[src/rtl/boot_pkg.sv]
// Shared types and widths for the boot/run sequencer.
package boot_pkg;

   localparam int BOOT_DEPTH = 256;
   localparam int W_ADDR     = $clog2(BOOT_DEPTH);
   localparam int W_CNT      = W_ADDR + 1;

   typedef enum logic [2:0] {
      S_IDLE,
      S_LOAD_LO,
      S_LOAD_HI,
      S_START,
      S_RUN,
      S_DUMP_RD,
      S_DUMP_OUT
   } boot_state_e;

endpackage

[src/rtl/boot_ctrl_mux.sv]
// Grant mux for the IRAM/DRAM ports: controller owns them except while the CPU runs.
module ram_port_mux
   import boot_pkg::*;
#(
   parameter int W_INSTR = 16,
   parameter int W_DATA  = 8
) (
   input  logic               grant_cpu_i,
   input  logic [W_ADDR-1:0]  ctrl_iram_addr_i,
   input  logic               ctrl_iram_we_i,
   input  logic [W_INSTR-1:0] ctrl_iram_din_i,
   input  logic [W_ADDR-1:0]  ctrl_dram_addr_i,
   input  logic               ctrl_dram_write_i,
   input  logic [W_DATA-1:0]  ctrl_dram_din_i,
   input  logic [W_ADDR-1:0]  cpu_iram_addr_i,
   input  logic [W_ADDR-1:0]  cpu_dram_addr_i,
   input  logic [W_DATA-1:0]  cpu_dram_din_i,
   input  logic               cpu_dram_write_i,
   output logic [W_ADDR-1:0]  iram_addr_o,
   output logic               iram_we_o,
   output logic [W_INSTR-1:0] iram_din_o,
   output logic [W_ADDR-1:0]  dram_addr_o,
   output logic               dram_write_o,
   output logic [W_DATA-1:0]  dram_din_o
);

   // The CPU never writes IRAM, so its write enable is forced low under grant.
   always_comb begin
      iram_din_o = ctrl_iram_din_i;
      if (grant_cpu_i) begin
         iram_addr_o  = cpu_iram_addr_i;
         iram_we_o    = 1'b0;
         dram_addr_o  = cpu_dram_addr_i;
         dram_write_o = cpu_dram_write_i;
         dram_din_o   = cpu_dram_din_i;
      end else begin
         iram_addr_o  = ctrl_iram_addr_i;
         iram_we_o    = ctrl_iram_we_i;
         dram_addr_o  = ctrl_dram_addr_i;
         dram_write_o = ctrl_dram_write_i;
         dram_din_o   = ctrl_dram_din_i;
      end
   end

endmodule

[src/rtl/boot_ctrl.sv]
// Boot sequencer: loads IRAM from the host stream, runs the CPU, then dumps DRAM.
module boot_ctrl
   import boot_pkg::*;
#(
   parameter int W_INSTR = 16,
   parameter int W_DATA  = 8,
   parameter int DEPTH   = 256
) (
   input  logic               clk,
   input  logic               rstn,
   input  logic               s_valid,
   output logic               s_ready,
   input  logic [W_DATA-1:0]  s_data,
   output logic               m_valid,
   input  logic               m_ready,
   output logic [W_DATA-1:0]  m_data,
   output logic               cpu_start,
   input  logic               cpu_idle,
   input  logic [W_ADDR-1:0]  cpu_iram_addr,
   input  logic [W_ADDR-1:0]  cpu_dram_addr,
   input  logic [W_DATA-1:0]  cpu_dram_din,
   input  logic               cpu_dram_write,
   output logic [W_ADDR-1:0]  iram_addr,
   output logic               iram_we,
   output logic [W_INSTR-1:0] iram_din,
   output logic [W_ADDR-1:0]  dram_addr,
   output logic               dram_write,
   output logic [W_DATA-1:0]  dram_din,
   input  logic [W_DATA-1:0]  dram_dout,
   output logic               busy,
   output logic               done
);

   localparam logic [W_CNT-1:0] LAST_ADDR = W_CNT'(DEPTH - 1);

   boot_state_e       state_q;
   logic [W_CNT-1:0]  k_q;
   logic [W_CNT-1:0]  n_q;
   logic [W_DATA-1:0] lo_q;
   logic              run_seen_q;
   logic              done_q;
   logic              s_xfer;
   logic              grant_cpu;

   assign s_ready   = (state_q == S_IDLE) || (state_q == S_LOAD_LO) || (state_q == S_LOAD_HI);
   assign s_xfer    = s_valid && s_ready;
   assign m_valid   = (state_q == S_DUMP_OUT);
   assign m_data    = dram_dout;
   assign cpu_start = (state_q == S_START);
   assign busy      = (state_q != S_IDLE);
   assign done      = done_q;
   assign grant_cpu = (state_q == S_START) || (state_q == S_RUN);

   always_ff @(posedge clk or negedge rstn) begin
      if (!rstn) begin
         state_q    <= S_IDLE;
         k_q        <= '0;
         n_q        <= '0;
         lo_q       <= '0;
         run_seen_q <= 1'b0;
         done_q     <= 1'b0;
      end else begin
         done_q <= 1'b0;
         case (state_q)
            S_IDLE: begin
               if (s_xfer) begin
                  // A zero count byte stands for a full 256-word image.
                  n_q     <= (s_data == '0) ? {1'b1, {W_ADDR{1'b0}}} : {1'b0, s_data};
                  k_q     <= '0;
                  state_q <= S_LOAD_LO;
               end
            end
            S_LOAD_LO: begin
               if (s_xfer) begin
                  lo_q    <= s_data;
                  state_q <= S_LOAD_HI;
               end
            end
            S_LOAD_HI: begin
               if (s_xfer) begin
                  if (k_q == n_q - 1'b1) begin
                     k_q     <= '0;
                     state_q <= S_START;
                  end else begin
                     k_q     <= k_q + 1'b1;
                     state_q <= S_LOAD_LO;
                  end
               end
            end
            S_START: begin
               run_seen_q <= 1'b0;
               state_q    <= S_RUN;
            end
            S_RUN: begin
               // First RUN cycle ignores a stale idle left over from the previous program.
               run_seen_q <= 1'b1;
               if (run_seen_q && cpu_idle) begin
                  k_q     <= '0;
                  state_q <= S_DUMP_RD;
               end
            end
            S_DUMP_RD: state_q <= S_DUMP_OUT;
            S_DUMP_OUT: begin
               if (m_ready) begin
                  if (k_q == LAST_ADDR) begin
                     done_q  <= 1'b1;
                     k_q     <= '0;
                     state_q <= S_IDLE;
                  end else begin
                     k_q     <= k_q + 1'b1;
                     state_q <= S_DUMP_RD;
                  end
               end
            end
            default: state_q <= S_IDLE;
         endcase
      end
   end

   ram_port_mux #(
      .W_INSTR (W_INSTR),
      .W_DATA  (W_DATA)
   ) u_mux (
      .grant_cpu_i       (grant_cpu),
      .ctrl_iram_addr_i  (k_q[W_ADDR-1:0]),
      .ctrl_iram_we_i    ((state_q == S_LOAD_HI) && s_valid),
      .ctrl_iram_din_i   ({s_data, lo_q}),
      .ctrl_dram_addr_i  (k_q[W_ADDR-1:0]),
      .ctrl_dram_write_i (1'b0),
      .ctrl_dram_din_i   ('0),
      .cpu_iram_addr_i   (cpu_iram_addr),
      .cpu_dram_addr_i   (cpu_dram_addr),
      .cpu_dram_din_i    (cpu_dram_din),
      .cpu_dram_write_i  (cpu_dram_write),
      .iram_addr_o       (iram_addr),
      .iram_we_o         (iram_we),
      .iram_din_o        (iram_din),
      .dram_addr_o       (dram_addr),
      .dram_write_o      (dram_write),
      .dram_din_o        (dram_din)
   );

endmodule

[config.mk]
export PLATFORM = asap7
export DESIGN_NAME = boot_ctrl
export DESIGN_NICKNAME = d
export VERILOG_FILES = /design/src/rtl/boot_pkg.sv /design/src/rtl/boot_ctrl_mux.sv /design/src/rtl/boot_ctrl.sv
export SDC_FILE = /design/constraint.sdc
export NUM_CORES = 1
export LEC_CHECK = 0
export ABC_CLOCK_PERIOD_IN_PS = 725
export BUFFER_PORTS_ARGS = -buffer_cell BUFx2_ASAP7_75t_R
export CAP_MARGIN = 20
export CORE_MARGIN = 2.5
export CORE_UTILIZATION = 50
export CORNER = WC
export CTS_CLUSTER_SIZE = 28
export DETAILED_ROUTE_END_ITERATION = 8
export GPL_TIMING_DRIVEN = 0
export PLACE_DENSITY = 0.83
export SLEW_MARGIN = 15
export SYNTH_ARGS = -nofsm -noshare
export SYNTH_HDL_FRONTEND = slang
export SYNTH_SLANG_ARGS = --single-unit
[constraint.sdc]
# times in ps, capacitances in fF
create_clock -name clk -period 725 [get_ports clk]
set_clock_uncertainty 10 [all_clocks]
set_input_delay 108.75 -clock clk [delete_from_list [all_inputs] [get_ports clk]]
set_output_delay 108.75 -clock clk [all_outputs]
set_load 0.5 [all_outputs]
[asap7_excerpts/config.mk]
# Excerpt of asap7/config.mk
# The design's config.mk overrides what is set with ?=.
export DONT_USE_CELLS          = *x1p*_ASAP7* *xp*_ASAP7*
export DONT_USE_CELLS          += SDF* ICG*
export PLACE_DENSITY ?= 0.60
export MIN_ROUTING_LAYER       ?= M2
export MIN_CLK_ROUTING_LAYER   ?= M4
export MAX_ROUTING_LAYER       ?= M7
[asap7_excerpts/tech.lef]
# Excerpt of asap7/lef/asap7_tech_1x_201209.lef
LAYER M2
  TYPE ROUTING ;
  DIRECTION HORIZONTAL ;
  WIDTH 0.018 ;
  PITCH 0.045 0.036 ;
END M2
LAYER M3
  TYPE ROUTING ;
  DIRECTION VERTICAL ;
  PITCH 0.036 ;
  WIDTH 0.018 ;
END M3
LAYER M4
  TYPE ROUTING ;
  DIRECTION HORIZONTAL ;
  PITCH 0.048 ;
  WIDTH 0.024 ;
END M4
LAYER M5
  TYPE ROUTING ;
  DIRECTION VERTICAL ;
  PITCH 0.048 ;
  WIDTH 0.024 ;
END M5
LAYER M6
  TYPE ROUTING ;
  DIRECTION HORIZONTAL ;
  PITCH 0.064 ;
  WIDTH 0.032 ;
END M6
LAYER M7
  TYPE ROUTING ;
  DIRECTION VERTICAL ;
  PITCH 0.064 ;
  WIDTH 0.032 ;
  TYPE ROUTING ;
  DIRECTION VERTICAL ;
END M7
# Excerpt of asap7/lef/asap7sc7p5t_28_R_1x_220121a.lef
SITE asap7sc7p5t
  CLASS CORE ;
  SIZE 0.054 BY 0.270 ;
END asap7sc7p5t
[asap7_excerpts/setRC.tcl]
# Excerpt of asap7/setRC.tcl
# Resistance in kohm and capacitance in fF, per um of wire. Final timing uses extracted values instead.
set_layer_rc -layer M2 -resistance 4.62311E-02 -capacitance 1.84542E-01
set_layer_rc -layer M3 -resistance 3.63251E-02 -capacitance 1.53955E-01
set_layer_rc -layer M4 -resistance 2.03083E-02 -capacitance 1.89434E-01
set_layer_rc -layer M5 -resistance 1.93005E-02 -capacitance 1.71593E-01
set_layer_rc -layer M6 -resistance 1.18619E-02 -capacitance 1.76146E-01
set_layer_rc -layer M7 -resistance 1.25311E-02 -capacitance 1.47030E-01
set_wire_rc -signal -resistance 3.23151E-02 -capacitance 1.73323E-01
set_wire_rc -clock -resistance 5.13971E-02 -capacitance 1.44549E-01
[asap7_excerpts/cells.lib]
/* An excerpt, not the whole library; the values are those that the flow read. Cells: for some kinds
   of gate, the type with the most total area after synthesis (run 1). Some cells of the worst setup
   path after layout (run 1) are included. Some of that path's arcs have their delay table, in full.
   Of an arc's conditions, only those that set its delay on the path are kept. Further tables are
   examples, with their first few index points only. Units and nominal conditions, the same in each
   file, are given once. Other cells, attributes and tables are omitted. */
/* asap7/lib/NLDM/asap7sc7p5t_AO_RVT_SS_nldm_211120.lib.gz */
library (asap7sc7p5t_AO_RVT_SS_nldm_211120) {
  delay_model : table_lookup;
  capacitive_load_unit (1,ff);
  leakage_power_unit : "1pW";
  time_unit : "1ps";
  voltage_unit : "1V";
  nom_temperature : 100;
  nom_voltage : 0.63;
  operating_conditions (PVT_0P63V_100C) {
    process : 1;
    temperature : 100;
    voltage : 0.63;
  }
  lu_table_template (delay_template_7x7_x1) {
    variable_1 : input_net_transition;
    variable_2 : total_output_net_capacitance;
  }
  cell (AO21x1_ASAP7_75t_R) {
    area : 0.08748;
    leakage_power () {
      value : 1595.57;
    }
    pin (Y) {
      direction : output;
      function : "(A1 * A2) + (B)";
      timing () {
        related_pin : "B";
        timing_sense : positive_unate;
        timing_type : combinational;
        when : "(!A1 * A2)";
        cell_fall (delay_template_7x7_x1) {
          index_1 ("5, 10, 20, 40, 80, 160, 320");
          index_2 ("0.72, 1.44, 2.88, 5.76, 11.52, 23.04, 46.08");
          values ( \
            "31.2939, 35.9284, 43.8623, 58.3496, 86.4216, 142.189, 253.517", \
            "32.5565, 37.1781, 45.1118, 59.6041, 87.6796, 143.442, 254.774", \
            "34.9007, 39.5338, 47.4676, 61.9615, 90.0488, 145.816, 257.153", \
            "39.6074, 44.2429, 52.202, 66.7101, 94.7986, 150.574, 261.908", \
            "46.4002, 51.3717, 59.6695, 74.382, 102.516, 158.295, 269.628", \
            "56.1711, 61.4026, 69.9784, 84.9869, 113.421, 169.265, 280.581", \
            "69.7435, 75.4813, 84.6152, 100.108, 128.731, 184.926, 296.471" \
          );
        }
      }
    }
    pin (A1) {
      direction : input;
      capacitance : 0.514506;
    }
    pin (A2) {
      direction : input;
      capacitance : 0.528252;
    }
    pin (B) {
      direction : input;
      capacitance : 0.529141;
    }
  }
}
/* asap7/lib/NLDM/asap7sc7p5t_INVBUF_RVT_SS_nldm_220122.lib.gz */
library (asap7sc7p5t_INVBUF_RVT_SS_nldm_211120) {
  cell (BUFx2_ASAP7_75t_R) {
    area : 0.0729;
    leakage_power () {
      value : 1885.9;
    }
    pin (Y) {
      direction : output;
      function : "A";
    }
    pin (A) {
      direction : input;
      capacitance : 0.5065;
    }
  }
}
/* asap7/lib/NLDM/asap7sc7p5t_SEQ_RVT_SS_nldm_220123.lib */
library (asap7sc7p5t_SEQ_RVT_SS_nldm_220123) {
  lu_table_template (delay_template_7x7) {
    variable_1 : input_net_transition;
    variable_2 : total_output_net_capacitance;
  }
  power_lut_template (passive_power_template_7x1) {
    variable_1 : input_transition_time;
  }
  cell (DFFASRHQNx1_ASAP7_75t_R) {
    area : 0.37908;
    leakage_power () {
      value : 4004.39;
    }
    pin (QN) {
      direction : output;
      function : "IQN";
      timing () {
        related_pin : "CLK";
        timing_sense : non_unate;
        timing_type : rising_edge;
        cell_fall (delay_template_7x7) {
          index_1 ("5, 10, 20, 40, 80, 160, 320");
          index_2 ("0.72, 1.44, 2.88, 5.76, 11.52, 23.04, 46.08");
          values ( \
            "80.3453, 89.6984, 103.894, 124.444, 157.11, 215.258, 327.35", \
            "82.1774, 91.5516, 105.75, 126.286, 158.988, 217.08, 329.112", \
            "85.879, 95.2297, 109.433, 129.978, 162.66, 220.817, 332.963", \
            "92.7843, 102.134, 116.347, 136.878, 169.595, 227.733, 339.94", \
            "103.8, 113.186, 127.4, 147.952, 180.674, 238.76, 350.848", \
            "119.48, 128.851, 143.06, 163.615, 196.357, 254.443, 366.515", \
            "141.763, 151.05, 165.217, 185.76, 218.484, 276.574, 388.898" \
          );
        }
      }
    }
    pin (CLK) {
      direction : input;
      capacitance : 0.433982;
      internal_power () {
        when : "(!D * !RESETN * !SETN * !QN)";
        rise_power (passive_power_template_7x1) {
          index_1 ("5, 10, 20");
          values ( \
            "0.212268, 0.210696, 0.208206" \
          );
        }
      }
    }
    pin (D) {
      direction : input;
      capacitance : 0.527811;
    }
    pin (RESETN) {
      direction : input;
      capacitance : 0.704025;
    }
    pin (SETN) {
      direction : input;
      capacitance : 1.02641;
    }
    ff (IQN,IQNN) {
      clear : "!SETN";
      clocked_on : "CLK";
      next_state : "!D";
      preset : "!RESETN";
    }
  }
}
/* asap7/lib/NLDM/asap7sc7p5t_SIMPLE_RVT_SS_nldm_211120.lib.gz */
library (asap7sc7p5t_SIMPLE_RVT_SS_nldm_211120) {
  cell (AND2x2_ASAP7_75t_R) {
    area : 0.08748;
    leakage_power () {
      value : 2258.46;
    }
    pin (Y) {
      direction : output;
      function : "(A * B)";
    }
    pin (A) {
      direction : input;
      capacitance : 0.447496;
    }
    pin (B) {
      direction : input;
      capacitance : 0.490388;
    }
  }
  cell (NOR2x1_ASAP7_75t_R) {
    area : 0.08748;
    leakage_power () {
      value : 1352.53;
    }
    pin (Y) {
      direction : output;
      function : "(!A * !B)";
    }
    pin (A) {
      direction : input;
      capacitance : 0.940205;
    }
    pin (B) {
      direction : input;
      capacitance : 0.955654;
    }
  }
}
---- Word-level counts from Yosys, hierarchy flattened ----
Cells that the tools add are included.
operators by class
  add/subtract/negate cells ............... 2
  equal/unequal tests ..................... 13
  muxes and demuxes ....................... 25
  reductions and logical operators ........ 15
operators by type and width
  operator             number
  $mux 9               7
  $pmux 9 s4           1
  $mux 8               3
  $pmux 3 s7           1
  $mux 3               6
  $reduce_and 5->1     2
  $add 9x1->9 const B  1
  $eq 3x3->1 const B   3
  $eq 9x8->1 const B   1
  $eq 9x9->1           1
  $sub 9x1->9 const B  1
  $logic_not 8->1      1
  $eq 3x2->1 const B   2
  $ne 2x2->1 const B   3
  $mux 1               5
  $ne 2x1->1 const B   2
  $reduce_and 2->1     2
  $reduce_bool 4->1    1
  $eq 3x1->1 const B   1
  $logic_and 1x1->1    3
  $logic_not 3->1      1
  $logic_or 1x1->1     3
  $reduce_bool 3->1    1
  $mux 2               1
  other kinds (2)      2
word-level totals
  register bits after elaboration ......... 31
  input port bits ......................... 46
  output and inout port bits .............. 55
  logic and storage cells ................. 61

---- Depth between registers and ports, before layout ----
Gate-level depths: netlist (run 1).
  depth after elaboration ................. 6
  depth in mapped cells ................... 8
  gate-level depth less buffers ........... 6

---- Hierarchy ----
From an unflattened synthesis (run 1), not the netlist that was laid out.
second synthesis, totals
  cells, all modules ...................... 277
  area total of the unflattened synthesis .. 34.161 sq um
modules (own cells, without submodules)
  module        instances  cells each  area an instance (sq um)  seq. area each (sq um)
  boot_ctrl     1          205         27.833                    11.751
  ram_port_mux  1          72          6.328                     0.000

---- Worst setup path after synthesis (run 1) ----
OpenSTA, ideal clock, no wires.
  kind .................................... register to register
  from .................................... reg n_q[3]
  to ...................................... reg k_q[8]
  setup time .............................. 13.1 ps
  arrival time ............................ 507.9 ps
  data required time ...................... 701.9 ps
  slack ................................... 193.9 ps
  stages on the path, launching flop included .. 8
  buffers on the path ..................... 1
  clock period less this slack ............ 531.1 ps
  cell sequence ........................... DFFASRHQNx1 -> AND4x1 -> BUFx6f -> OR4x1 -> OA211x2 -> OR5x1 -> OA211x2 -> AO221x1
on the way
  longest elaborated chain between the ends .. 5
RTL lines
  item                    RTL line          text
  from (decl)             boot_ctrl.sv:38   logic [W_CNT-1:0] n_q;
  from (signal assigned)  boot_ctrl.sv:68   n_q <= (s_data == '0) ? {1'b1, {W_ADDR{1'b0}}} : {1'b0, s_data};
  $sub 9x1->9             boot_ctrl.sv:81   if (k_q == n_q - 1'b1) begin
  $eq 9x9->1              boot_ctrl.sv:81
  $mux 9                  boot_ctrl.sv:81
  $mux 9                  boot_ctrl.sv:80   if (s_xfer) begin
  $pmux 9 s4              boot_ctrl.sv:64   case (state_q)
  to (signal assigned)    boot_ctrl.sv:85   k_q <= k_q + 1'b1;
  to (signal assigned)    boot_ctrl.sv:110  k_q <= k_q + 1'b1;
  to (decl)               boot_ctrl.sv:37   logic [W_CNT-1:0] k_q;
No other way between the ends. The select of a mux whose other input is x is not followed.
A chain may end at the register's enable or synchronous reset.

---- Worst setup path after layout (run 1) ----
  from .................................... reg state_q[1]
  to ...................................... out iram_addr[5]
on the way
  longest elaborated chain between the ends .. 3
  elaborated cells on any way between the ends .. 4
  those cells by class .................... eq/ne: 2; mux: 1; reduce/logical: 1
RTL lines
  item                                             RTL line             text
  from (decl)                                      boot_ctrl.sv:36      boot_state_e state_q;
  from (signal assigned)                           boot_ctrl.sv:56      state_q <= S_IDLE;
  from (signal assigned)                           boot_ctrl.sv:70      state_q <= S_LOAD_LO;
  from (signal assigned)                           boot_ctrl.sv:76      state_q <= S_LOAD_HI;
  $eq 3x2->1 / $eq 3x3->1 (equally long branches)  boot_ctrl.sv:52      assign grant_cpu = (state_q == S_START) || (state_q == S_RUN);
  $logic_or 1x1->1 *                               boot_ctrl.sv:52
  $mux 8 *                                         boot_ctrl_mux.sv:30  if (grant_cpu_i) begin
  to (decl)                                        boot_ctrl.sv:23      output logic [W_ADDR-1:0] iram_addr,
Every way passes the cells marked *; elsewhere a longest branch is shown, timed or not.

---- Use of the excerpt's cells after synthesis (run 1) ----
instances and area
  library cell                   number  area of all instances (sq um)
  DFFASRHQNx1                    31      11.751
  AO21x1                         41      3.587
  NOR2x1                         31      2.712
  BUFx2                          28      2.041
  AND2x2                         16      1.400
  types not in the excerpt (25)  113     11.431
  total                          260     32.922

---- Slew, load and delay along the final worst setup path (run 1) ----
Extracted parasitics: loads include the wires, and delays are computed at the effective capacitance, not at the whole load.
launch
  kind .................................... register to output
  launch clock arrival .................... 75.9 ps
arcs
  library cell  timing arc  transitions  wire delay to the input (ps)  input slew (ps)  fanout  load capacitance (fF)  cell delay (ps)  output arrival (ps)
  DFFASRHQNx1   CLK->QN     rise->fall   0.0                           49.3             2       1.36                   103.6            179.6
  BUFx2         A->Y        fall->fall   0.1                           43.4             10      8.33                   59.5             239.2
  NOR2x1        A->Y        fall->rise   1.1                           50.9             4       3.43                   43.2             283.5
  AND2x2        B->Y        rise->rise   0.2                           62.5             2       1.15                   43.2             326.9
  OR2x2         A->Y        rise->rise   0.1                           17.7             1       0.85                   29.0             355.9
  BUFx2         A->Y        rise->rise   0.1                           13.1             6       5.04                   39.6             395.6
  BUFx2         A->Y        rise->rise   0.8                           42.8             10      8.31                   60.3             456.7
  NOR2x1        B->Y        rise->fall   0.7                           67.2             2       1.30                   30.9             488.4
  AO21x1        B->Y        fall->fall   0.1                           42.0             1       0.56                   38.9             527.3
  BUFx2         A->Y        fall->fall   0.0                           13.9             1       0.92                   29.1             556.4
end of the path
  arrival time ............................ 556.6 ps
  data required time ...................... 606.2 ps
  slack ................................... 49.6 ps

==> results.ini, run 1 <==
[yosys]
synth-xor-area-share_pct = 6.422
yosys.area_share.simple_pct = 28.08
synth_fa_ha_area_share_pct = 0
synth-seq-area-share_pct = 35.70
synth_warnings = 1
synth_comb_area_leader = simple AND/OR/NAND/NOR gates
synth_cell_types = 30
synth_seq_cells = 31
syn-cell-area_um2 = 32.92
synth-compound-area-share_pct = 19.00
avgSynthCellArea_um2 = 0.1266
synthCells = 260

[hold_path]
whs_path_depth = 2
worstHoldStart = m_ready
min_to = done
hp-class = in2reg

[clock_network]
clk_pin_slew_ps = 52
htree_levels = 2
cts_resized = 0
clkSinkCount = 31
cts_hold_buffers = 0
insertion_delay_ps = 77
cts_buffers = 5
root_buffer = BUFx2
clk_path_buf_depth = 2
cts_tree = built
postCtsSetupBuffers = 0

[critical_path]
cpPeakStageDelay_ps = 104
cp-start-kind = flop
slowest_stage = DFFASRHQNx1
ff2ff_setup_slack_ps = 161
reg2reg_from = k_q[5]
path_class = reg2out
cp_top_family = buffers and inverters
crit_top_cell = BUFx2
startpoint = state_q[1]
worstRegToRegCells = 6
timing.rr.end = k_q[8]
crit_arrival_ps = 557
crit_buf_inv = 4
cp-end-kind = output port
crit_required_ps = 606
crit_chain = BUFx2, NOR2x1, AND2x2, OR2x2, BUFx2, BUFx2, NOR2x1, AO21x1, BUFx2
critPathMaxFanout = 10

[routing]
wirelength_um = 886
wl_m3_um = 368
postRouteAntennaNets = 0
via_count = 2758
wl_m4_um = 134
drtPass1Iterations = 3
first_iter_violations = 58
post-route-drc-count = 0
viasPerCell = 6.156
wl_per_cell_um = 1.978
wl_m2_um = 342

[grt]
gr-usage-m4_pct = 4.458
grt_use_m3_pct = 10.33
grt_pass1_vias = 2621
grt_use_m2_pct = 13.13
grt-ovfl-total = 0
grt_max_degree = 32
grt_pass1_wl_um = 1365
grt_use_total_pct = 6.081
grt_busiest_layer = M2

[run]
cap_violations = 0

[place]
port_buffers = 92
dp.cells = 440
dpl.hpwl_um = 748.2
gp_congestion = 0.5297

[final_layout]
nets = 435
area_delta_synth_final_pct = 31.75
diodes = 0
layout-drive-gt1-share_pct = 43.33
fin_cells = 448

[timing]
report.final.hold_viol_count = 0
finalSetupTns_ps = 0
worst_pin_slew_ps = 205.4
fmax_mhz = 1481
period_share_pct = 93.15
rsz0062_at_grt = no
post-route-min-period_ps = 675.4
slew_viol_final = 0
relSlewSlack_pct = 35.83
finalSetupViolCount = 0

[power_and_ir_drop]
ir_worst_vdd_v = 0.001737
power.density_nw_per_um2 = 5962
power_leakage_nw = 462.3

[floorplan]
ios = 101
dieArea_um2 = 172.0
start_util_pct = 52.26
core-area_um2 = 63.00
die_height_um = 13.11
rows = 29
chipWidth_um = 13.11

[status]
outcome = finished clean

worst max path at each step:
| stage | end | slack [ps] | cells after the start |
|---|---|---|---|
| floorplan | k_q[8] | 194 | 7 |
| global placement | dram_addr[6] | 152 | 9 |
| detailed placement | iram_addr[6] | 142 | 9 |
| CTS | dram_addr[6] | 46 | 9 |
| global route | iram_addr[6] | 21 | 9 |
| finish | iram_addr[5] | 50 | 9 |
state kept, by name (all words and copies together), names as in the netlist:
register / flops
k_q: 9
done: 1
run_seen_q: 1
lo_q: 8
n_q: 9
state_q: 3
cell families after synthesis:
kind of cell | Yosys count
xor+xnor | 13
buf+inv | 57
compound gates | 61
simple gates | 97
other cells | 1
flops | 31
where the power goes:
part / total (mW) / internal [mW] / switching [mW] / leakage [nW]
registers: 0.0708 / 0.0551 / 0.0157 / 68.7
clock network: 0.0260 / 0.0112 / 0.0148 / 11.8
logic: 0.162 / 0.0846 / 0.0768 / 382
cell usage after synthesis (all sizes together):
cell type / n / area share (%)
AO21: 41 / 11
DFFASRHQN: 31 / 36
NOR2: 31 / 8.2
BUF: 30 / 7.1
INV: 27 / 3.6
AND2: 16 / 4.3
AND3: 10 / 2.7
NAND2: 10 / 2.7
XNOR2: 10 / 5.0
AND4: 8 / 2.5
OR5: 7 / 2.5
OA21: 6 / 1.9
OR4: 5 / 1.6
OR3: 4 / 1.1
AOI21: 3 / 1.1
NOR3: 3 / 1.5
OAI21: 3 / 1.1
XOR2: 3 / 1.5
NAND3: 2 / 0.97
OA211: 2 / 0.71
AO211: 1 / 0.71
AO221: 1 / 0.44
AO33: 1 / 0.44
AOI211: 1 / 0.53
AOI221: 1 / 0.62
OA31: 1 / 0.66
OR2: 1 / 0.27
TIEHI: 1 / 0.13
metrics by stage:
stage	cell area (µm²)	total power [mW]	setup WS [ps]	hold slack, ps	util (%)
2_1_floorplan	34.23	0.1907	193.9	70.50	-
3_3_place_gp	42.63	0.2313	152.2	75.99	67.67
3_5_place_dp	42.63	0.2348	142.0	78.33	67.67
4_1_cts	43.38	0.2605	45.69	36.05	68.85
5_1_grt	43.38	0.2712	21.07	34.30	68.85
6_report	43.38	0.2586	49.65	35.96	68.85
layout by cell type (no fill, tap or decap), types with 3 or more instances in the layout:
master,count
AOI21x1,3
AND4x1,8
OR4x1,5
OAI21x1,3
TIEHIx1,31
OA21x2,6
NOR2x1,31
AO21x1,41
XOR2x2,3
OR3x1,4
AND2x2,16
DFFASRHQNx1,31
XNOR2x2,8
BUFx2,125
NOR3x1,3
INVx1,27
NAND2x1,10
AND3x1,10
OR5x1,7
cell type report:
type	count	area [µm²]
clock inverters	2	0.1750
tie cells	31	1.356
repair buffers	92	6.707
flip-flops and latches	31	11.75
well taps	58	1.691
multi-input cells	171	17.61
fillers	378	19.62
plain buffers	30	2.333
inverters	27	1.181
clock buffers	6	0.5686
layer usage:
| metal | vias to the layer above | part of all wire [%] |
|---|---|---|
| M7 | - | 0 |
| M6 | 0 | 0 |
| M5 | 0 | 4.4 |
| M4 | 33 | 15 |
| M3 | 199 | 42 |
| M2 | 1442 | 39 |
| M1 | 1084 | - |
(Power assumes the default switching activity.)
==> run 2, diff against run 1 <==
- CORE_ASPECT_RATIO: default -> 0.9
- CTS_BUF_LIST: default -> BUFx8_ASAP7_75t_R
- RECOVER_POWER: default -> 100
==> run 2 against run 1 <==
Die area is essentially flat. Non-clock buffer count stayed put. Count of clock-buffer cells in the layout rose by 1. Register-to-register slack worse by 11 ps. First-iteration DRC count grew 48%. Final cell count down 0.89%. Combinational power about the same. Final area is 0.77% higher. Critical path depth is the same. Clock power increased by 52%. Setup slack better by 24 ps. Utilization increased by 1.9 points. Critical path type unchanged. Largest power group unchanged.
==> results.ini, run 2 (synthesized netlist as in run 1, its figures left out) <==
[critical_path]
critPathMaxFanout = 10  ; unchanged
crit_arrival_ps = 533  ; was 557 ps
cp-end-kind = output port  ; unchanged
cp-start-kind = flop  ; unchanged
path_class = reg2out  ; unchanged
crit_required_ps = 606  ; about the same

[clock_network]
cts_hold_buffers = 0  ; unchanged
htree_levels = 2  ; unchanged
cts_resized = 0  ; unchanged
clk_path_buf_depth = 2  ; unchanged
clkSinkCount = 31  ; unchanged
postCtsSetupBuffers = 0  ; unchanged
clk_pin_slew_ps = 20  ; was 52 ps
cts_buffers = 5  ; unchanged
cts_tree = built  ; unchanged
root_buffer = BUFx8  ; was BUFx2
insertion_delay_ps = 66  ; was 77 ps

[timing]
rsz0062_at_grt = no  ; unchanged
finalSetupViolCount = 0  ; unchanged
period_share_pct = 89.84  ; was 93.15%
report.final.hold_viol_count = 0  ; unchanged
setup_slack_ps = 73.65  ; was 49.65 ps
fmax_mhz = 1535  ; was 1481 MHz
relSlewSlack_pct = 33.55  ; was 35.83%
slew_viol_final = 0  ; unchanged
post-route-min-period_ps = 651.4  ; was 675.4 ps
worst_pin_slew_ps = 212.6  ; was 205.4 ps
finalSetupTns_ps = 0  ; unchanged

[place]
place_ws_ps = 144.4  ; was 142.0 ps
gp_congestion = 0.5490  ; was 0.5297
port_buffers = 92  ; unchanged
dp.cells = 436  ; was 440
dpl.hpwl_um = 752.6  ; was 748.2 µm

[final_layout]
final_common_cell = BUFx2  ; unchanged
nets = 435  ; unchanged
fin_util_pct = 70.72  ; was 68.85%
area_delta_synth_final_pct = 32.77  ; was 31.75%
fill_cells = 355  ; was 378
fin_cells = 444  ; was 448
top_regs = k_q (9), n_q (9), lo_q (8)  ; unchanged
layout-drive-gt1-share_pct = 43.08  ; was 43.33%
most-common-layout-cells = BUFx2 (121), AO21x1 (41), NOR2x1 (31), DFFASRHQNx1 (31), TIEHIx1 (31)  ; was BUFx2 (125), AO21x1 (41), NOR2x1 (31), DFFASRHQNx1 (31), TIEHIx1 (31)
diodes = 0  ; unchanged

[power_and_ir_drop]
ir_worst_vdd_v = 0.001443  ; was 0.001737 V
power.density_nw_per_um2 = 6210  ; was 5962 nW/µm²
finalPower_mw = 0.2715  ; was 0.2586 mW
power_leakage_nw = 470.6  ; was 462.3 nW

[status]
outcome = finished clean  ; unchanged

[grt]
grt_max_degree = 32  ; unchanged
grt_pass1_vias = 2585  ; was 2,621
grt_pass1_wl_um = 1369  ; was 1365 µm
grt-ovfl-total = 0  ; unchanged
grt_use_total_pct = 6.214  ; was 6.081%

[routing]
drtPass1Iterations = 3  ; unchanged
wl_per_cell_um = 2.041  ; was 1.978 µm
viasPerCell = 6.259  ; was 6.156
via_count = 2779  ; was 2,758
post-route-drc-count = 0  ; unchanged
postRouteAntennaNets = 0  ; unchanged
first_iter_violations = 86  ; was 58
wirelength_um = 906  ; was 886 µm

[hold_path]
hp-class = in2reg  ; unchanged

[floorplan]
chipWidth_um = 13.55  ; was 13.11 µm
start_util_pct = 53.27  ; was 52.26%
die_height_um = 12.70  ; was 13.11 µm
rows = 27  ; was 29
ios = 101  ; unchanged
dieArea_um2 = 172.1  ; was 172.0 µm²
core-area_um2 = 61.80  ; was 63.00 µm²

[run]
cap_violations = 0  ; unchanged

run 2: changes by cell type in the layout (fill, tap and decap cells not counted):
cell,delta
BUFx8,+7
BUFx2,-4
INVx4,-2
BUFx10,-1
BUFx6f,-1
INVx1,+1
run 2: layer usage:
metal  track usage (%)  share of wire, %  wire length [µm]
M4               4.591                17               157
M3               10.57                41               368
M2               13.53                37               338
M7                   0                 0                 0
M5               2.053               4.5                41
M6                   0                 0                 0
run 2: stage by stage:
stage	instance area, µm²	hold WS, ps
finish	43.71	58.07
global route	43.71	55.91
CTS	43.78	56.71
detailed placement	42.52	79.01
global placement	42.52	76.21
floorplan	34.23	70.50
run 2: power breakdown:
part	switching [mW]	internal, mW	leakage (nW)	total (mW)
Combinational	0.0760	0.0839	379	0.160
Sequential	0.0161	0.0555	68.7	0.0716
Clock	0.0139	0.0257	23.5	0.0396
Total	0.106	0.165	471	0.271
run 2: path summary, 6_finish.rpt:
kind / startpoint / endpoint / slack (ps) / depth (start not counted)
setup / recovery: state_q[1] / iram_addr[5] / 74 / 9
hold / removal: m_ready / done / 58 / 2
setup reg to reg: n_q[2] / k_q[8] / 150 / 7
hold reg to reg: run_seen_q / run_seen_q / 78 / 1
max in group asynchronous: rstn / lo_q[3] / 588 / 1
min in group asynchronous: rstn / k_q[5] / 76 / 1
run 2: critical path: stages, from the launching register on:
cell,delay [ps]
DFFASRHQNx1,92
BUFx2,59
NOR2x1,42
AND2x2,42
OR2x2,30
BUFx2,40
BUFx2,60
NOR2x1,30
AO21x1,39
BUFx2,29
run 2: area by class of cell:
cell class	instances	area, µm²	share of cell area, %
Inverter	27	1.181	2.702
Clock buffer	7	1.225	2.802
Tap cell	54	1.575	3.602
Buffer	30	2.260	5.170
Tie cell	31	1.356	3.102
Multi-Input combinational cell	171	17.61	40.29
Sequential cell	31	11.75	26.88
Timing Repair Buffer	92	6.707	15.34
Clock inverter	1	0.04374	0.1001
==> run 3, diff against run 2 <==
- BUFFER_PORTS_ARGS: -buffer_cell BUFx2_ASAP7_75t_R -> -buffer_cell BUFx4_ASAP7_75t_R
- CORE_UTILIZATION: 50 -> 30
- GPL_TIMING_DRIVEN: 0 -> default
- PLACE_DENSITY: 0.83 -> 0.56
==> run 3 against run 2 <==
Setup slack improved by 18 ps. Maximum frequency increased by 2.9%. Flip-flop and latch count unchanged. Via count down 8.6%. Final area up 0.57%. Non-clock buffer count is 36 lower. Wire length is 4.1% lower. Critical path depth is 4 lower. First-iteration DRC count shrank 4.7%. Register-to-register slack gained 9 ps. Critical endpoint is now dram_addr[6].
==> results.ini, run 3 (synthesized netlist as in run 1, its figures left out) <==
[status]
outcome = finished clean  ; unchanged

[timing]
finalSetupTns_ps = 0  ; unchanged
post-route-min-period_ps = 633.0  ; was 651.4 ps
worst_pin_slew_ps = 240.3  ; was 212.6 ps
setup_slack_ps = 92.05  ; was 73.65 ps
slew_viol_final = 0  ; unchanged
relSlewSlack_pct = 24.91  ; was 33.55%
period_share_pct = 87.30  ; was 89.84%
report.final.hold_viol_count = 0  ; unchanged
finalSetupViolCount = 0  ; unchanged
fmax_mhz = 1580  ; was 1535 MHz
rsz0062_at_grt = no  ; unchanged

[final_layout]
layout-drive-gt1-share_pct = 37.29  ; was 43.08%
most-common-layout-cells = BUFx4 (83), AO21x1 (41), NOR2x1 (31), DFFASRHQNx1 (31), TIEHIx1 (31)  ; was BUFx2 (121), AO21x1 (41), NOR2x1 (31), DFFASRHQNx1 (31), TIEHIx1 (31)
nets = 399  ; was 435
fill_cells = 578  ; was 355
top_regs = k_q (9), n_q (9), lo_q (8)  ; unchanged
area.sequential_um2 = 11.75  ; unchanged
area_delta_synth_final_pct = 33.52  ; was 32.77%
diodes = 0  ; unchanged
final_common_cell = BUFx4  ; was BUFx2
fin_util_pct = 41.26  ; was 70.72%
multi_input_area_um2 = 17.61  ; unchanged

[routing]
via_count = 2541  ; was 2,779
viasPerCell = 5.965  ; was 6.259
drtPass1Iterations = 3  ; unchanged
wirelength_um = 869  ; was 906 µm
first_iter_violations = 82  ; was 86
wl_per_cell_um = 2.040  ; was 2.041 µm
postRouteAntennaNets = 0  ; unchanged
post-route-drc-count = 0  ; unchanged

[critical_path]
critPathMaxFanout = 33  ; was 10
crit_arrival_ps = 514  ; was 533 ps
cp-end-kind = output port  ; unchanged
cp-start-kind = flop  ; unchanged
crit_required_ps = 606  ; about the same
cpPeakStageDelay_ps = 149  ; was 92 ps
slowest_stage = DFFASRHQNx1  ; unchanged
crit_chain = AND2x2, OR2x2, NOR2x1, AO21x1, BUFx4  ; was BUFx2, NOR2x1, AND2x2, OR2x2, BUFx2, BUFx2, NOR2x1, AO21x1, BUFx2
path_class = reg2out  ; unchanged

[clock_network]
root_buffer = BUFx8  ; unchanged
cts_buffers = 5  ; unchanged
cts_hold_buffers = 0  ; unchanged
postCtsSetupBuffers = 0  ; unchanged
clk_pin_slew_ps = 22  ; was 20 ps
insertion_delay_ps = 66  ; about the same
clk_path_buf_depth = 2  ; unchanged
htree_levels = 2  ; unchanged
cts_resized = 0  ; unchanged
cts_tree = built  ; unchanged
clkSinkCount = 31  ; unchanged

[power_and_ir_drop]
p_comb_share_pct = 59.2  ; was 59.0%
power.density_nw_per_um2 = 6339  ; was 6210 nW/µm²
ir_worst_vdd_v = 0.001940  ; was 0.001443 V
seqPwrFrac_pct = 26.5  ; was 26.4%
p_sw_mw = 0.1039  ; was 0.1059 mW
pwr-share-clk_pct = 14.3  ; was 14.6%
power_leakage_nw = 508.7  ; was 470.6 nW
p_int_mw = 0.1742  ; was 0.1650 mW
power_switching_share_pct = 37.29  ; was 39.03%

[grt]
grt_max_degree = 34  ; was 32
grt_pass1_wl_um = 1320  ; was 1369 µm
grt_pass1_vias = 2267  ; was 2,585
grt-ovfl-total = 0  ; unchanged
grt_use_total_pct = 4.274  ; was 6.214%

[place]
port_buffers = 84  ; was 92
place_ws_ps = 162.1  ; was 144.4 ps
dpl.hpwl_um = 704  ; was 752.6 µm
gp_congestion = 0.5478  ; was 0.5490

[hold_path]
hp-class = in2reg  ; unchanged

[floorplan]
rows = 36  ; was 27
core-area_um2 = 106.6  ; was 61.80 µm²
dieArea_um2 = 239.6  ; was 172.1 µm²
start_util_pct = 30.90  ; was 53.27%
ios = 101  ; unchanged
chipWidth_um = 16.04  ; was 13.55 µm
die_height_um = 14.94  ; was 12.70 µm

[run]
cap_violations = 0  ; unchanged

-- run 3: final timing paths --
kind	cells after the start	slack, ps	endpoint	start
worst max-delay path	5	92	dram_addr[6]	state_q[2]
worst min-delay path	2	68	done	m_ready
worst max register to register	6	160	k_q[8]	n_q[2]
worst min register to register	1	78	run_seen_q	run_seen_q
max in group asynchronous	1	590	k_q[4]	rstn
min in group asynchronous	1	72	lo_q[4]	rstn
-- run 3: power groups by stage --
| stage | sequential (mW) | clock, mW | combinational [mW] |
|---|---|---|---|
| after floorplan | 0.0698 | 0 | 0.121 |
| after global placement | 0.0743 | 0 | 0.166 |
| after detailed placement | 0.0747 | 0 | 0.167 |
| after CTS | 0.0740 | 0.0408 | 0.167 |
| after global routing | 0.0754 | 0.0420 | 0.175 |
| final | 0.0739 | 0.0399 | 0.165 |
-- run 3: stage by stage --
| stage | power, mW | cells | hold WS (ps) | area (µm²) |
|---|---|---|---|---|
| final | 0.2787 | 426 | 68.15 | 43.96 |
| after detailed placement | 0.2413 | 418 | 78.02 | 42.72 |
| after global routing | 0.2927 | 426 | 67.03 | 43.96 |
| after global placement | 0.2407 | 418 | 76.45 | 42.72 |
| after floorplan | 0.1907 | 290 | 70.50 | 34.23 |
| after CTS | 0.2820 | 426 | 53.42 | 43.99 |
-- run 3: area by class of cell --
cell class	instances	share of cell area (%)
multi-input combinational	171	40.07
sequential	31	26.73
timing repair buffer	86	19.77
tap	72	4.776
tie	31	3.085
clock buffer	7	2.786
inverter	27	2.687
clock inverter	1	0.09950
-- run 3: worst max-delay path, delay by kind of cell, from the launching register on --
kind                   cells  cell delay [ps]
AND/OR/NAND/NOR            3              205
flip-flops                 1              149
AO/OA/AOI/OAI              1               41
buffers and inverters      1               40
-- run 3: metal layers --
layer	global-route usage [%]	vias up	wire, µm
M7	0	-	0
M6	0.02493	0	0
M5	1.121	2	26
M4	3.593	26	135
M3	6.282	144	312
M2	10.28	1357	396
M1	-	1012	-
